`config.mk`:
```
export PLATFORM = ihp-sg13g2
export DESIGN_NAME = uart_rx_fifo
export DESIGN_NICKNAME = d
export VERILOG_FILES = /design/src/rtl/uart_rx_fifo.sv
export SDC_FILE = /design/constraint.sdc
export NUM_CORES = 1
export LEC_CHECK = 0
export ABC_AREA = 1
export BUFFER_PORTS_ARGS = -buffer_cell sg13g2_buf_4
export CAP_MARGIN = 10
export CORE_MARGIN = 20
export CORE_UTILIZATION = 45
export DETAILED_ROUTE_END_ITERATION = 6
export GPL_TIMING_DRIVEN = 0
export HOLD_SLACK_MARGIN = 0.02
export PLACE_DENSITY_LB_ADDON = 0.2
export SKIP_CTS_REPAIR_TIMING = 1
export SLEW_MARGIN = 20
export SYNTH_ARGS = -nofsm -noshare
export SYNTH_HDL_FRONTEND = slang
export SYNTH_SLANG_ARGS = --single-unit
```
`constraint.sdc`:
```
create_clock -name I_clk -period 3.5 [get_ports I_clk]
set_input_delay 0.525 -clock I_clk [delete_from_list [all_inputs] [get_ports I_clk]]
set_output_delay 0.525 -clock I_clk [all_outputs]
set_load 0.02 [all_outputs]
```
`src/rtl/uart_rx_fifo.sv`:
```
// Receive byte FIFO between uart_rx and the bus, with a level irq and ack handshake.
// Optional UART_RX_FIFO_WATERMARK_EN: irq triggers on count >= WATERMARK instead of non-empty.
module uart_rx_fifo #(
  parameter int unsigned DEPTH     = 16,
  parameter int unsigned ADDR_W    = 4,
  parameter int unsigned WATERMARK = 4
) (
  input  logic              I_clk,
  input  logic              I_reset_n,
  input  logic              I_wr_valid,
  input  logic [7:0]        I_wr_data,
  input  logic              I_rd,
  output logic [7:0]        O_rd_data,
  output logic              O_empty,
  output logic              O_full,
  output logic [ADDR_W:0]   O_count,
  output logic              O_overflow,
  input  logic              I_clr_overflow,
  output logic              O_irq,
  input  logic              I_irq_ack,
  output logic [7:0]        O_irq_id
);

  localparam int unsigned CNT_W = ADDR_W + 1;
  localparam logic [CNT_W-1:0] FULL_CNT = CNT_W'(DEPTH);
  localparam logic [CNT_W-1:0] WM_CNT   = CNT_W'(WATERMARK);
`ifdef UART_RX_FIFO_WATERMARK_EN
  localparam bit WM_EN = 1'b1;
`else
  localparam bit WM_EN = 1'b0;
`endif

  typedef enum logic [1:0] {
    IDLE    = 2'd0,
    PENDING = 2'd1,
    SERVICE = 2'd2
  } irq_state_e;

  logic [7:0]        mem_q [DEPTH];
  logic [ADDR_W-1:0] wr_ptr_q, wr_ptr_d;
  logic [ADDR_W-1:0] rd_ptr_q, rd_ptr_d;
  logic [CNT_W-1:0]  count_q, count_d;
  logic              empty_q, empty_d;
  logic              full_q, full_d;
  logic              overflow_q, overflow_d;
  logic              irq_q, irq_d;
  logic [7:0]        irq_id_q, irq_id_d;
  irq_state_e        state_q, state_d;
  logic              push, pop, trigger;

  // Datapath and irq next-state; trigger looks at the post-edge fill level
  always_comb begin
    pop        = I_rd && (count_q != '0);
    push       = I_wr_valid && ((count_q != FULL_CNT) || pop);
    wr_ptr_d   = push ? wr_ptr_q + ADDR_W'(1) : wr_ptr_q;
    rd_ptr_d   = pop  ? rd_ptr_q + ADDR_W'(1) : rd_ptr_q;
    count_d    = count_q;
    overflow_d = overflow_q;
    state_d    = state_q;

    unique case ({push, pop})
      2'b10:   count_d = count_q + CNT_W'(1);
      2'b01:   count_d = count_q - CNT_W'(1);
      default: count_d = count_q;
    endcase

    if (I_clr_overflow) overflow_d = 1'b0;
    if (I_wr_valid && !push) overflow_d = 1'b1;

    empty_d = (count_d == '0);
    full_d  = (count_d == FULL_CNT);
    trigger = WM_EN ? (count_d >= WM_CNT) : (count_d != '0);

    unique case (state_q)
      IDLE: begin
        if (trigger) state_d = PENDING;
      end
      PENDING: begin
        if (!trigger)       state_d = IDLE;
        else if (I_irq_ack) state_d = SERVICE;
      end
      SERVICE: begin
        if (pop) state_d = IDLE;
      end
      default: state_d = IDLE;
    endcase

    irq_d    = (state_d == PENDING);
    irq_id_d = irq_d ? 8'd1 : 8'd0;
  end

  always_ff @(posedge I_clk or negedge I_reset_n) begin
    if (!I_reset_n) begin
      wr_ptr_q   <= '0;
      rd_ptr_q   <= '0;
      count_q    <= '0;
      empty_q    <= 1'b1;
      full_q     <= 1'b0;
      overflow_q <= 1'b0;
      irq_q      <= 1'b0;
      irq_id_q   <= 8'd0;
      state_q    <= IDLE;
    end else begin
      wr_ptr_q   <= wr_ptr_d;
      rd_ptr_q   <= rd_ptr_d;
      count_q    <= count_d;
      empty_q    <= empty_d;
      full_q     <= full_d;
      overflow_q <= overflow_d;
      irq_q      <= irq_d;
      irq_id_q   <= irq_id_d;
      state_q    <= state_d;
    end
  end

  // Storage is intentionally not reset
  always_ff @(posedge I_clk) begin
    if (push) mem_q[wr_ptr_q] <= I_wr_data;
  end

  assign O_rd_data  = mem_q[rd_ptr_q];
  assign O_empty    = empty_q;
  assign O_full     = full_q;
  assign O_count    = count_q;
  assign O_overflow = overflow_q;
  assign O_irq      = irq_q;
  assign O_irq_id   = irq_id_q;

endmodule

```
==> results of run 1 <==
kinds of logic after synthesis:
kind of cell / count (synthesis)
compound gates: 192
simple gates: 334
flops: 146
xor+xnor: 7
buf+inv: 91
other cells: 2
mux: 5
worst max-delay path: stages, from the launching register on:
cell and delay (ns):
dfrbpq_1 0.18, buf_1 0.16, buf_1 0.28, inv_1 0.29, buf_1 0.17, buf_1 0.24, nand2b_1 0.09, nand3_1 0.12
nand3_1 0.10, nand2_1 0.06, a22oi_1 0.16, buf_4 0.16
worst paths after layout:
path / from / endpoint / slack, ns / cells after the start
setup / recovery: rd_ptr_q[0]$_DFFE_PN0P_ / O_rd_data[3] / 0.57 / 11
hold / removal: mem_q[8][1]$_DFFE_PP_ / mem_q[8][1]$_DFFE_PP_ / 0.29 / 2
setup reg to reg: O_count[2]$_DFF_PN0_ / mem_q[15][5]$_DFFE_PP_ / 1.77 / 10
hold reg to reg: mem_q[8][1]$_DFFE_PP_ / mem_q[8][1]$_DFFE_PP_ / 0.29 / 2
max in group asynchronous: I_reset_n / wr_ptr_q[3]$_DFFE_PN0P_ / 2.73 / 3
min in group asynchronous: I_reset_n / O_overflow$_DFFE_PN0P_ / 0.45 / 2
through the flow:
| step | utilization | instances |
|---|---|---|
| after detailed placement | 0.527 | 988 |
| after floorplan | - | 910 |
| after global routing | 0.586 | 1051 |
| after CTS | 0.586 | 1051 |
| after global placement | 0.515 | 941 |
| final | 0.586 | 1051 |
routing by layer:
layer | share of wire | up-vias
Metal5 | 0.0085 | -
Metal4 | 0.035 | 10
Metal3 | 0.47 | 165
Metal2 | 0.49 | 2800
Metal1 | - | 3110
power breakdown:
| group | switching [W] | internal [W] | total [W] |
|---|---|---|---|
| logic | 0.00127 | 0.000755 | 0.00202 |
| registers | 0.000258 | 0.00324 | 0.00350 |
| clock network | 0.000606 | 0.00137 | 0.00197 |
| total | 0.00213 | 0.00536 | 0.00750 |
layout make-up:
| class | instances | share of cell area |
|---|---|---|
| Buffer | 52 | 0.0244 |
| Clock buffer | 49 | 0.0949 |
| Clock inverter | 14 | 0.00481 |
| Inverter | 39 | 0.0140 |
| Multi-Input combinational cell | 538 | 0.299 |
| Sequential cell | 146 | 0.451 |
| Tie cell | 135 | 0.0618 |
| Timing Repair Buffer | 78 | 0.0499 |
sequential cells by signal, indices dropped and copies added, names as in the netlist:
register and cells:
mem_q 128, state_q 2, O_count 5, wr_ptr_q 4
O_empty 1, O_full 1, O_overflow 1, rd_ptr_q 4
cell usage in the layout (no fill, tap or decap):
master / n
a21o_1: 1
a21oi_1: 28
a21oi_2: 1
a221oi_1: 7
a22oi_1: 13
and2_1: 1
buf_1: 97
buf_16: 16
buf_2: 1
buf_4: 32
buf_8: 33
dfrbpq_1: 146
inv_1: 50
inv_2: 2
inv_4: 1
mux2_1: 5
nand2_1: 182
nand2_2: 8
nand2b_1: 47
nand3_1: 53
nand4_1: 1
nor2_1: 20
nor2_2: 6
nor2b_1: 4
nor3_1: 5
nor3_2: 6
nor4_1: 1
o21ai_1: 142
tiehi: 128
tielo: 7
xnor2_1: 7
==> impl_results.md, run 1 <==
- Die Y: 207 um
- Area delta synth->final: 26.7%
- Achievable Freq: 342 MHz
- Die ar.: 42800 um2
- Congestion Overflow GR: 0
- Total power: 0.00750 W
- Most used routing layer: Metal2
- Drt pass-1 iters: 4
- Initial Util: 0.462
- Overall Global Routing Usage: 0.0949
- Critical path class: reg2out
- Most used DFF post-synth: dfrbpq_1
- Final Setup Violations: 0
- Complex-gate fraction of the synthesized area: 0.145
- Max_slew headroom: 0.871
- GRT Metal4 Usage: 0.00115
- Critical path data required time: 2.97 ns
- Clock latency on the worst-skew pair: 0.38 ns
- Gate Count Post-Synth: 777
- Clock Sink Count: 146
- Metal3 GRT Util: 0.161
- CTS root buf: buf_8
- Final net count: 1053
- P_leak: 791 nW
- Antenna-violating nets left: 0
- Routed Metal3 length: 14000 um
- Synth Cell Area: 12500 um2
- Layout filler cell count: 1484
- ANT cells: 0
- Register area: 7150 um2
- DRT Metal2 WL: 14400 um
- VDD IR-drop max: 5.05 mV
- TritonCTS clock tree: built
- Crit Path Max Fanout: 8
- Simple-gate share of the synthesized area: 0.219
- Initial antenna violation count: 0
- Netlist cell types: 29
- Total clock buffers created by CTS: 49
- Hpwl dp: 22200 um
- HP Class: reg2reg
- Main combinational cell family by area after synthesis: simple AND/OR/NAND/NOR gates
- Vias in the first global route: 6072
- Synth warn: 1
- Setup WS pre-CTS: 0.984 ns
- Metal4 routed WL: 1040 um
- Final Wtd Congestion: 0.486
- Hold WS: 0.286 ns
- Input/output buffers: 31
- Register area share after synthesis: 0.571
- Max-fanout violation count: 1
- Worst-Margin Slew: 0.325 ns
- Setup TNS: 0 ns
- Worst-path clk slew: 0.02 ns
- Metal2 Use GR: 0.221
- Post-synthesis mux area share: 0.00725
- Final worst slack: 0.573 ns
- Synth area leaders: dfrbpq_1, nand2_1, o21ai_1
- Xor and xnor fraction of the mapped netlist area: 0.00812
- Outcome: complete, but fails checks
- Rows: 43
- Final clock period utilization by the worst path: 0.836
- Tap cell count: 0
- Via density: 5.79
- FF+latch count, synth: 146
- WL final: 29700 um
- Crit. End Element: primary output
- RSZ-0062 raised after global routing: false
- Clock buffer depth: 3
- Residual DRC: 0
- Layout cell share with drive strength beyond 1: 0.101
- Chip width: 207 um
- Vias: 6085
- Multi-input gate area: 4740 um2
- Share of the synthesized area in the top cell type: 0.571
- Routed WL per cell: 28.3 um
- Violated checks: max-fanout violations
- Crit path DAT: 2.40 ns
- Max Cap Viol: 0
- Yosys top cell by area: dfrbpq_1
- DRT iter0 DRCs: 360
- Clock Skew: 0.00835 ns
- Final hold vios: 0
- DP Area: 14300 um2
- Most frequent cells after synthesis: nand2_1, dfrbpq_1, o21ai_1
- Slew Limit Fails: 0
- Syn Area/Cell: 16.1 um2
- Pin count of the biggest net entering global routing: 17
- Startpoint types: flip-flop
- Core ar.: 27100 um2
- Global-route wire length before repair: 44100 um
- Count leader, synth: nand2_1
- Post-route cell area: 15900 um2
- PD cells: 473 nW/um2
- Total I/O pin count: 39
- Tmin final: 2.93 ns
- H-Tree Depth: 5
No activity file was read; power rests on OpenSTA's default activity.
==> run 2, diff against run 1 <==
- clock period: 3.5 -> 2.4 ns (I/O delays scaled with it)
==> impl_results.md, run 2 (synthesis gave the netlist of run 1 again) <==
- Final clock period utilization by the worst path: 0.917
- Clock Skew: 0.00902 ns (+0.000672 ns)
- Rows: 43 (unchanged)
- Slew Limit Fails: 0 (unchanged)
- Crit Path Max Fanout: 8 (unchanged)
- Startpoint types: flip-flop
- Outcome: complete, but fails checks
- Final Setup Violations: 0 (unchanged)
- Placed cells: 988 (unchanged)
- Area delta synth->final: 27.1%
- VDD IR-drop max: 7.65 mV (+51%)
- Input/output buffers: 31 (unchanged)
- Worst-Margin Slew: 0.326 ns (+0.00167 ns)
- Violated checks: max-fanout violations
- WL final: 29800 um (+0.35%)
- Initial antenna violation count: 0 (unchanged)
- Via density: 5.80 (+0.13%)
- P_leak: 789 nW (-0.21%)
- Cell Count, Final, Fillers Out: 1051 (unchanged)
- Tap cell count: 0 (unchanged)
- Drt pass-1 iters: 4 (unchanged)
- Multi-input gate area: 4740 um2 (about the same)
- Routed WL per cell: 28.4 um (+0.35%)
- Layout cell share with drive strength beyond 1: 0.115 (+0.0143)
- Slowest stage delay, CP: 0.31 ns (+0.02 ns)
- Commonest non-fill, non-tap cell in the layout: nand2_1
- Crit path DAT: 1.84 ns (-0.56 ns)
- Core ar.: 27100 um2 (unchanged)
- Most frequent cells in the layout: nand2_1, dfrbpq_1, o21ai_1
- Crit. End Element: primary output
- TritonCTS clock tree: built
- Crit-path cells: inv_1 -> buf_1 -> buf_1 -> nand3_1 -> nand3_1 -> nand2_1 -> a22oi_1 -> buf_4
- PD cells: 691 nW/um2 (+46%)
- Achievable Freq: 454 MHz
- CP bufs+invs: 4 (-2)
- Chip width: 207 um (unchanged)
- Global-route wire length before repair: 44100 um (unchanged)
- Critical path data required time: 2.04 ns (-0.93 ns)
- HP Class: in2reg
- Metal3 GRT Util: 0.161 (unchanged)
- Tmin final: 2.20 ns
- Congestion Overflow GR: 0 (unchanged)
- Max reg flops: 128 (unchanged)
- Worst-path clk slew: 0.03 ns (about the same)
- Max-fanout violation count: 1 (unchanged)
- Clock latency on the worst-skew pair: 0.38 ns (about the same)
- Critical path class: reg2out
- Family with the most delay on the worst path: buffers and inverters
- DRT iter0 DRCs: 338 (-6.1%)
- Pin count of the biggest net entering global routing: 17 (unchanged)
- Most used routing layer: Metal2
- Max Cap Viol: 0 (unchanged)
- Initial Util: 0.462 (unchanged)
- Die ar.: 42800 um2 (unchanged)
- Die Y: 207 um (unchanged)
- CTS root buf: buf_8
- Residual DRC: 0 (unchanged)
- Final hold vios: 0 (unchanged)
- H-Tree Depth: 5 (unchanged)
- Clock Sink Count: 146 (unchanged)
- Final net count: 1053 (unchanged)
- Final Wtd Congestion: 0.486 (unchanged)
- Setup TNS: 0 ns (unchanged)
- GRT Metal4 Usage: 0.00115 (unchanged)
- Register area: 7150 um2 (unchanged)
- Layout filler cell count: 1482 (-0.13%)
- Metal2 Use GR: 0.221 (unchanged)
- ANT cells: 0 (unchanged)
- Total power: 0.0110 W (+47%)
- RSZ-0062 raised after global routing: false
- Total I/O pin count: 39 (unchanged)
- Clock buffer depth: 3 (unchanged)
- Vias in the first global route: 6072 (unchanged)
- Top reg by flops: mem_q
- Total clock buffers created by CTS: 49 (unchanged)
- Max_slew headroom: 0.870 (about the same)
- Crit-path slowest cell: buf_1
- Hpwl dp: 22200 um (unchanged)
- Antenna-violating nets left: 0 (unchanged)
- Overall Global Routing Usage: 0.0949 (unchanged)
- Vias: 6093 (+0.13%)
[run 2: per-layer routing]
layer	vias up	wire length (um)
Metal1	3112	-
Metal2	2807	14700
Metal3	166	14000
Metal4	8	889
Metal5	-	276
[run 2: area by class of cell]
cell class | instances | share of cell area
flip-flops and latches | 146 | 0.450
multi-input cells | 538 | 0.298
clock buffers | 49 | 0.0946
tie cells | 135 | 0.0616
repair buffers | 78 | 0.0526
plain buffers | 52 | 0.0245
inverters | 39 | 0.0140
clock inverters | 14 | 0.00479
[run 2: path summary, 6_finish.rpt]
path,from,end,slack (ns),depth (start not counted)
setup / recovery,rd_ptr_q[1]$_DFFE_PN0P_,O_rd_data[3],0.20,8
hold / removal,I_clr_overflow,O_overflow$_DFFE_PN0P_,0.14,2
setup reg to reg,O_count[2]$_DFF_PN0_,mem_q[4][3]$_DFFE_PP_,0.67,10
hold reg to reg,mem_q[1][2]$_DFFE_PP_,mem_q[1][2]$_DFFE_PP_,0.29,2
max in group asynchronous,I_reset_n,wr_ptr_q[3]$_DFFE_PN0P_,1.80,3
min in group asynchronous,I_reset_n,O_overflow$_DFFE_PN0P_,0.29,2
[run 2: metrics by stage]
| stage | setup WS, ns | utilization | area (um2) | hold WS (ns) |
|---|---|---|---|---|
| global placement | 0.262 | 0.515 | 13900 | 0.275 |
| CTS | -0.387 | 0.586 | 15900 | 0.129 |
| finish | 0.198 | 0.588 | 15900 | 0.144 |
| floorplan | 1.01 | - | 13500 | 0.266 |
| global route | 0.00426 | 0.588 | 15900 | 0.101 |
| detailed placement | 0.0490 | 0.527 | 14300 | 0.279 |
[run 2: power by group]
part,total (W),internal (W),switching (W)
combinational,0.00300,0.00114,0.00186
sequential,0.00511,0.00473,0.000380
clock,0.00288,0.00199,0.000887
==> run 3, diff against run 2 <==
- clock period: 2.4 -> 1.9 ns (I/O delays scaled with it)
==> impl_results.md, run 3 (synthesis gave the netlist of run 1 again) <==
- DRT iter0 DRCs: 378 (+12%)
- Max_slew headroom: 0.880 (+0.00999)
- Routed WL per cell: 28.3 um (-0.46%)
- Global-route wire length before repair: 44100 um (unchanged)
- Tmin final: 1.89 ns
- VDD IR-drop max: 9.23 mV (+21%)
- Total clock buffers created by CTS: 49 (unchanged)
- Total I/O pin count: 39 (unchanged)
- Commonest non-fill, non-tap cell in the layout: nand2_1
- Metal2 Use GR: 0.221 (unchanged)
- Worst-Margin Slew: 0.301 ns (-0.0251 ns)
- DRT Metal2 WL: 14500 um (-1.1%)
- Input/output buffers: 31 (unchanged)
- Clock Skew: 0.00851 ns (-0.000507 ns)
- Crit path DAT: 1.61 ns (-0.23 ns)
- TritonCTS clock tree: built
- Metal4 routed WL: 1320 um (+48%)
- Final Wtd Congestion: 0.486 (unchanged)
- Antenna-violating nets left: 0 (unchanged)
- Core ar.: 27100 um2 (unchanged)
- Vias: 6129 (+0.59%)
- Residual DRC: 0 (unchanged)
- Tap cell count: 0 (unchanged)
- Outcome: complete, but fails checks
- PD cells: 881 nW/um2 (+27%)
- CTS root buf: buf_8
- Pin count of the biggest net entering global routing: 17 (unchanged)
- Congestion Overflow GR: 0 (unchanged)
- RSZ-0062 raised after global routing: true
- Violated checks: max-fanout violations
- Total power: 0.0145 W (+32%)
- Clock Sink Count: 146 (unchanged)
- Max-fanout violation count: 1 (unchanged)
- Drt pass-1 iters: 5 (+1)
- Hold Crit Start: I_clr_overflow
- P_leak: 773 nW (-2.0%)
- Crit Path Max Fanout: 7 (-1)
- Rows: 43 (unchanged)
- Hpwl dp: 22200 um (unchanged)
- Clock buffer depth: 3 (unchanged)
- Overall Global Routing Usage: 0.0949 (unchanged)
- Slew Limit Fails: 0 (unchanged)
- Die Y: 207 um (unchanged)
- Crit path launch: rd_ptr_q[0]$_DFFE_PN0P_
- Crit. End Element: primary output
- GRT Metal4 Usage: 0.00115 (unchanged)
- Layout filler cell count: 1431 (-3.4%)
- Final net count: 1066 (+1.2%)
- Reg2Reg Setup Slack: 0.16 ns (-0.51 ns)
- DP Area: 14300 um2 (unchanged)
- Final Setup Violations: 0 (unchanged)
- Top reg by flops: mem_q
- R2r startpoint: O_count[2]$_DFF_PN0_
- Initial antenna violation count: 0 (unchanged)
- Max reg flops: 128 (unchanged)
- Hold WS: 0.0695 ns (-0.0741 ns)
- Die ar.: 42800 um2 (unchanged)
- ANT cells: 0 (unchanged)
- Final hold vios: 0 (unchanged)
- WL final: 30100 um (+0.77%)
- Achievable Freq: 529 MHz
- Max Cap Viol: 0 (unchanged)
- Clock latency on the worst-skew pair: 0.38 ns (about the same)
- Vias in the first global route: 6072 (unchanged)
- Chip width: 207 um (unchanged)
- Layout cell share with drive strength beyond 1: 0.146 (+0.0305)
- Critical path class: reg2out
- Most used routing layer: Metal2
- Startpoint types: flip-flop
- Routed Metal3 length: 14100 um (+0.42%)
- H-Tree Depth: 5 (unchanged)
- HP Class: in2reg
- Most frequent cells in the layout: nand2_1, dfrbpq_1, o21ai_1
- Worst-path clk slew: 0.02 ns (about the same)
- Critical path data required time: 1.62 ns (-0.42 ns)
- Initial Util: 0.462 (unchanged)
- Post-route cell area: 16400 um2 (+3.4%)
- Via density: 5.76 (-0.64%)
- Area delta synth->final: 31.4%
- Metal3 GRT Util: 0.161 (unchanged)
- Final clock period utilization by the worst path: 0.995
[run 3: final timing paths]
kind                            cells past startpoint                       to
worst max-delay path                               11             O_rd_data[3]
worst min-delay path                                2   O_overflow$_DFFE_PN0P_
worst max register to register                     10    mem_q[5][6]$_DFFE_PP_
worst min register to register                      2    mem_q[8][1]$_DFFE_PP_
max in group asynchronous                           3  wr_ptr_q[3]$_DFFE_PN0P_
min in group asynchronous                           2   O_overflow$_DFFE_PN0P_
[run 3: metal layers]
metal,vias up,part of all wire
Metal1,3135,-
Metal2,2803,0.48
Metal3,182,0.47
Metal4,9,0.044
Metal5,-,0.0059
[run 3: layout make-up]
type / count / area [um2] / area share
clock buffers: 49 / 1500 / 0.0914
multi-input cells: 538 / 4790 / 0.291
inverters: 39 / 241 / 0.0147
repair buffers: 91 / 1220 / 0.0745
flip-flops and latches: 146 / 7150 / 0.435
plain buffers: 52 / 479 / 0.0291
clock inverters: 14 / 76.2 / 0.00463
tie cells: 135 / 980 / 0.0596
[run 3: critical path, stage by stage (launching register included)]
cell and delay, ns:
dfrbpq_2 0.19, buf_8 0.08, buf_16 0.08, nor2_2 0.10, buf_8 0.11, buf_16 0.07, buf_2 0.07, a221oi_1 0.07
nor2_1 0.07, nor2_1 0.05, a22oi_1 0.17, buf_4 0.16
[run 3: power by group]
part	internal (W)	total (W)	switching (W)
sequential	0.00598	0.00646	0.000487
clock	0.00252	0.00364	0.00112
combinational	0.00193	0.00438	0.00246
[run 3: stage by stage]
stage | setup TNS, ns | setup WS (ns) | utilization | cells
after floorplan | 0 | 0.557 | - | 910
after global placement | -0.738 | -0.163 | 0.515 | 941
after detailed placement | -2.19 | -0.376 | 0.527 | 988
after CTS | -5.67 | -0.812 | 0.586 | 1051
after global routing | -0.444 | -0.0982 | 0.608 | 1064
final | 0 | 0.00991 | 0.608 | 1064
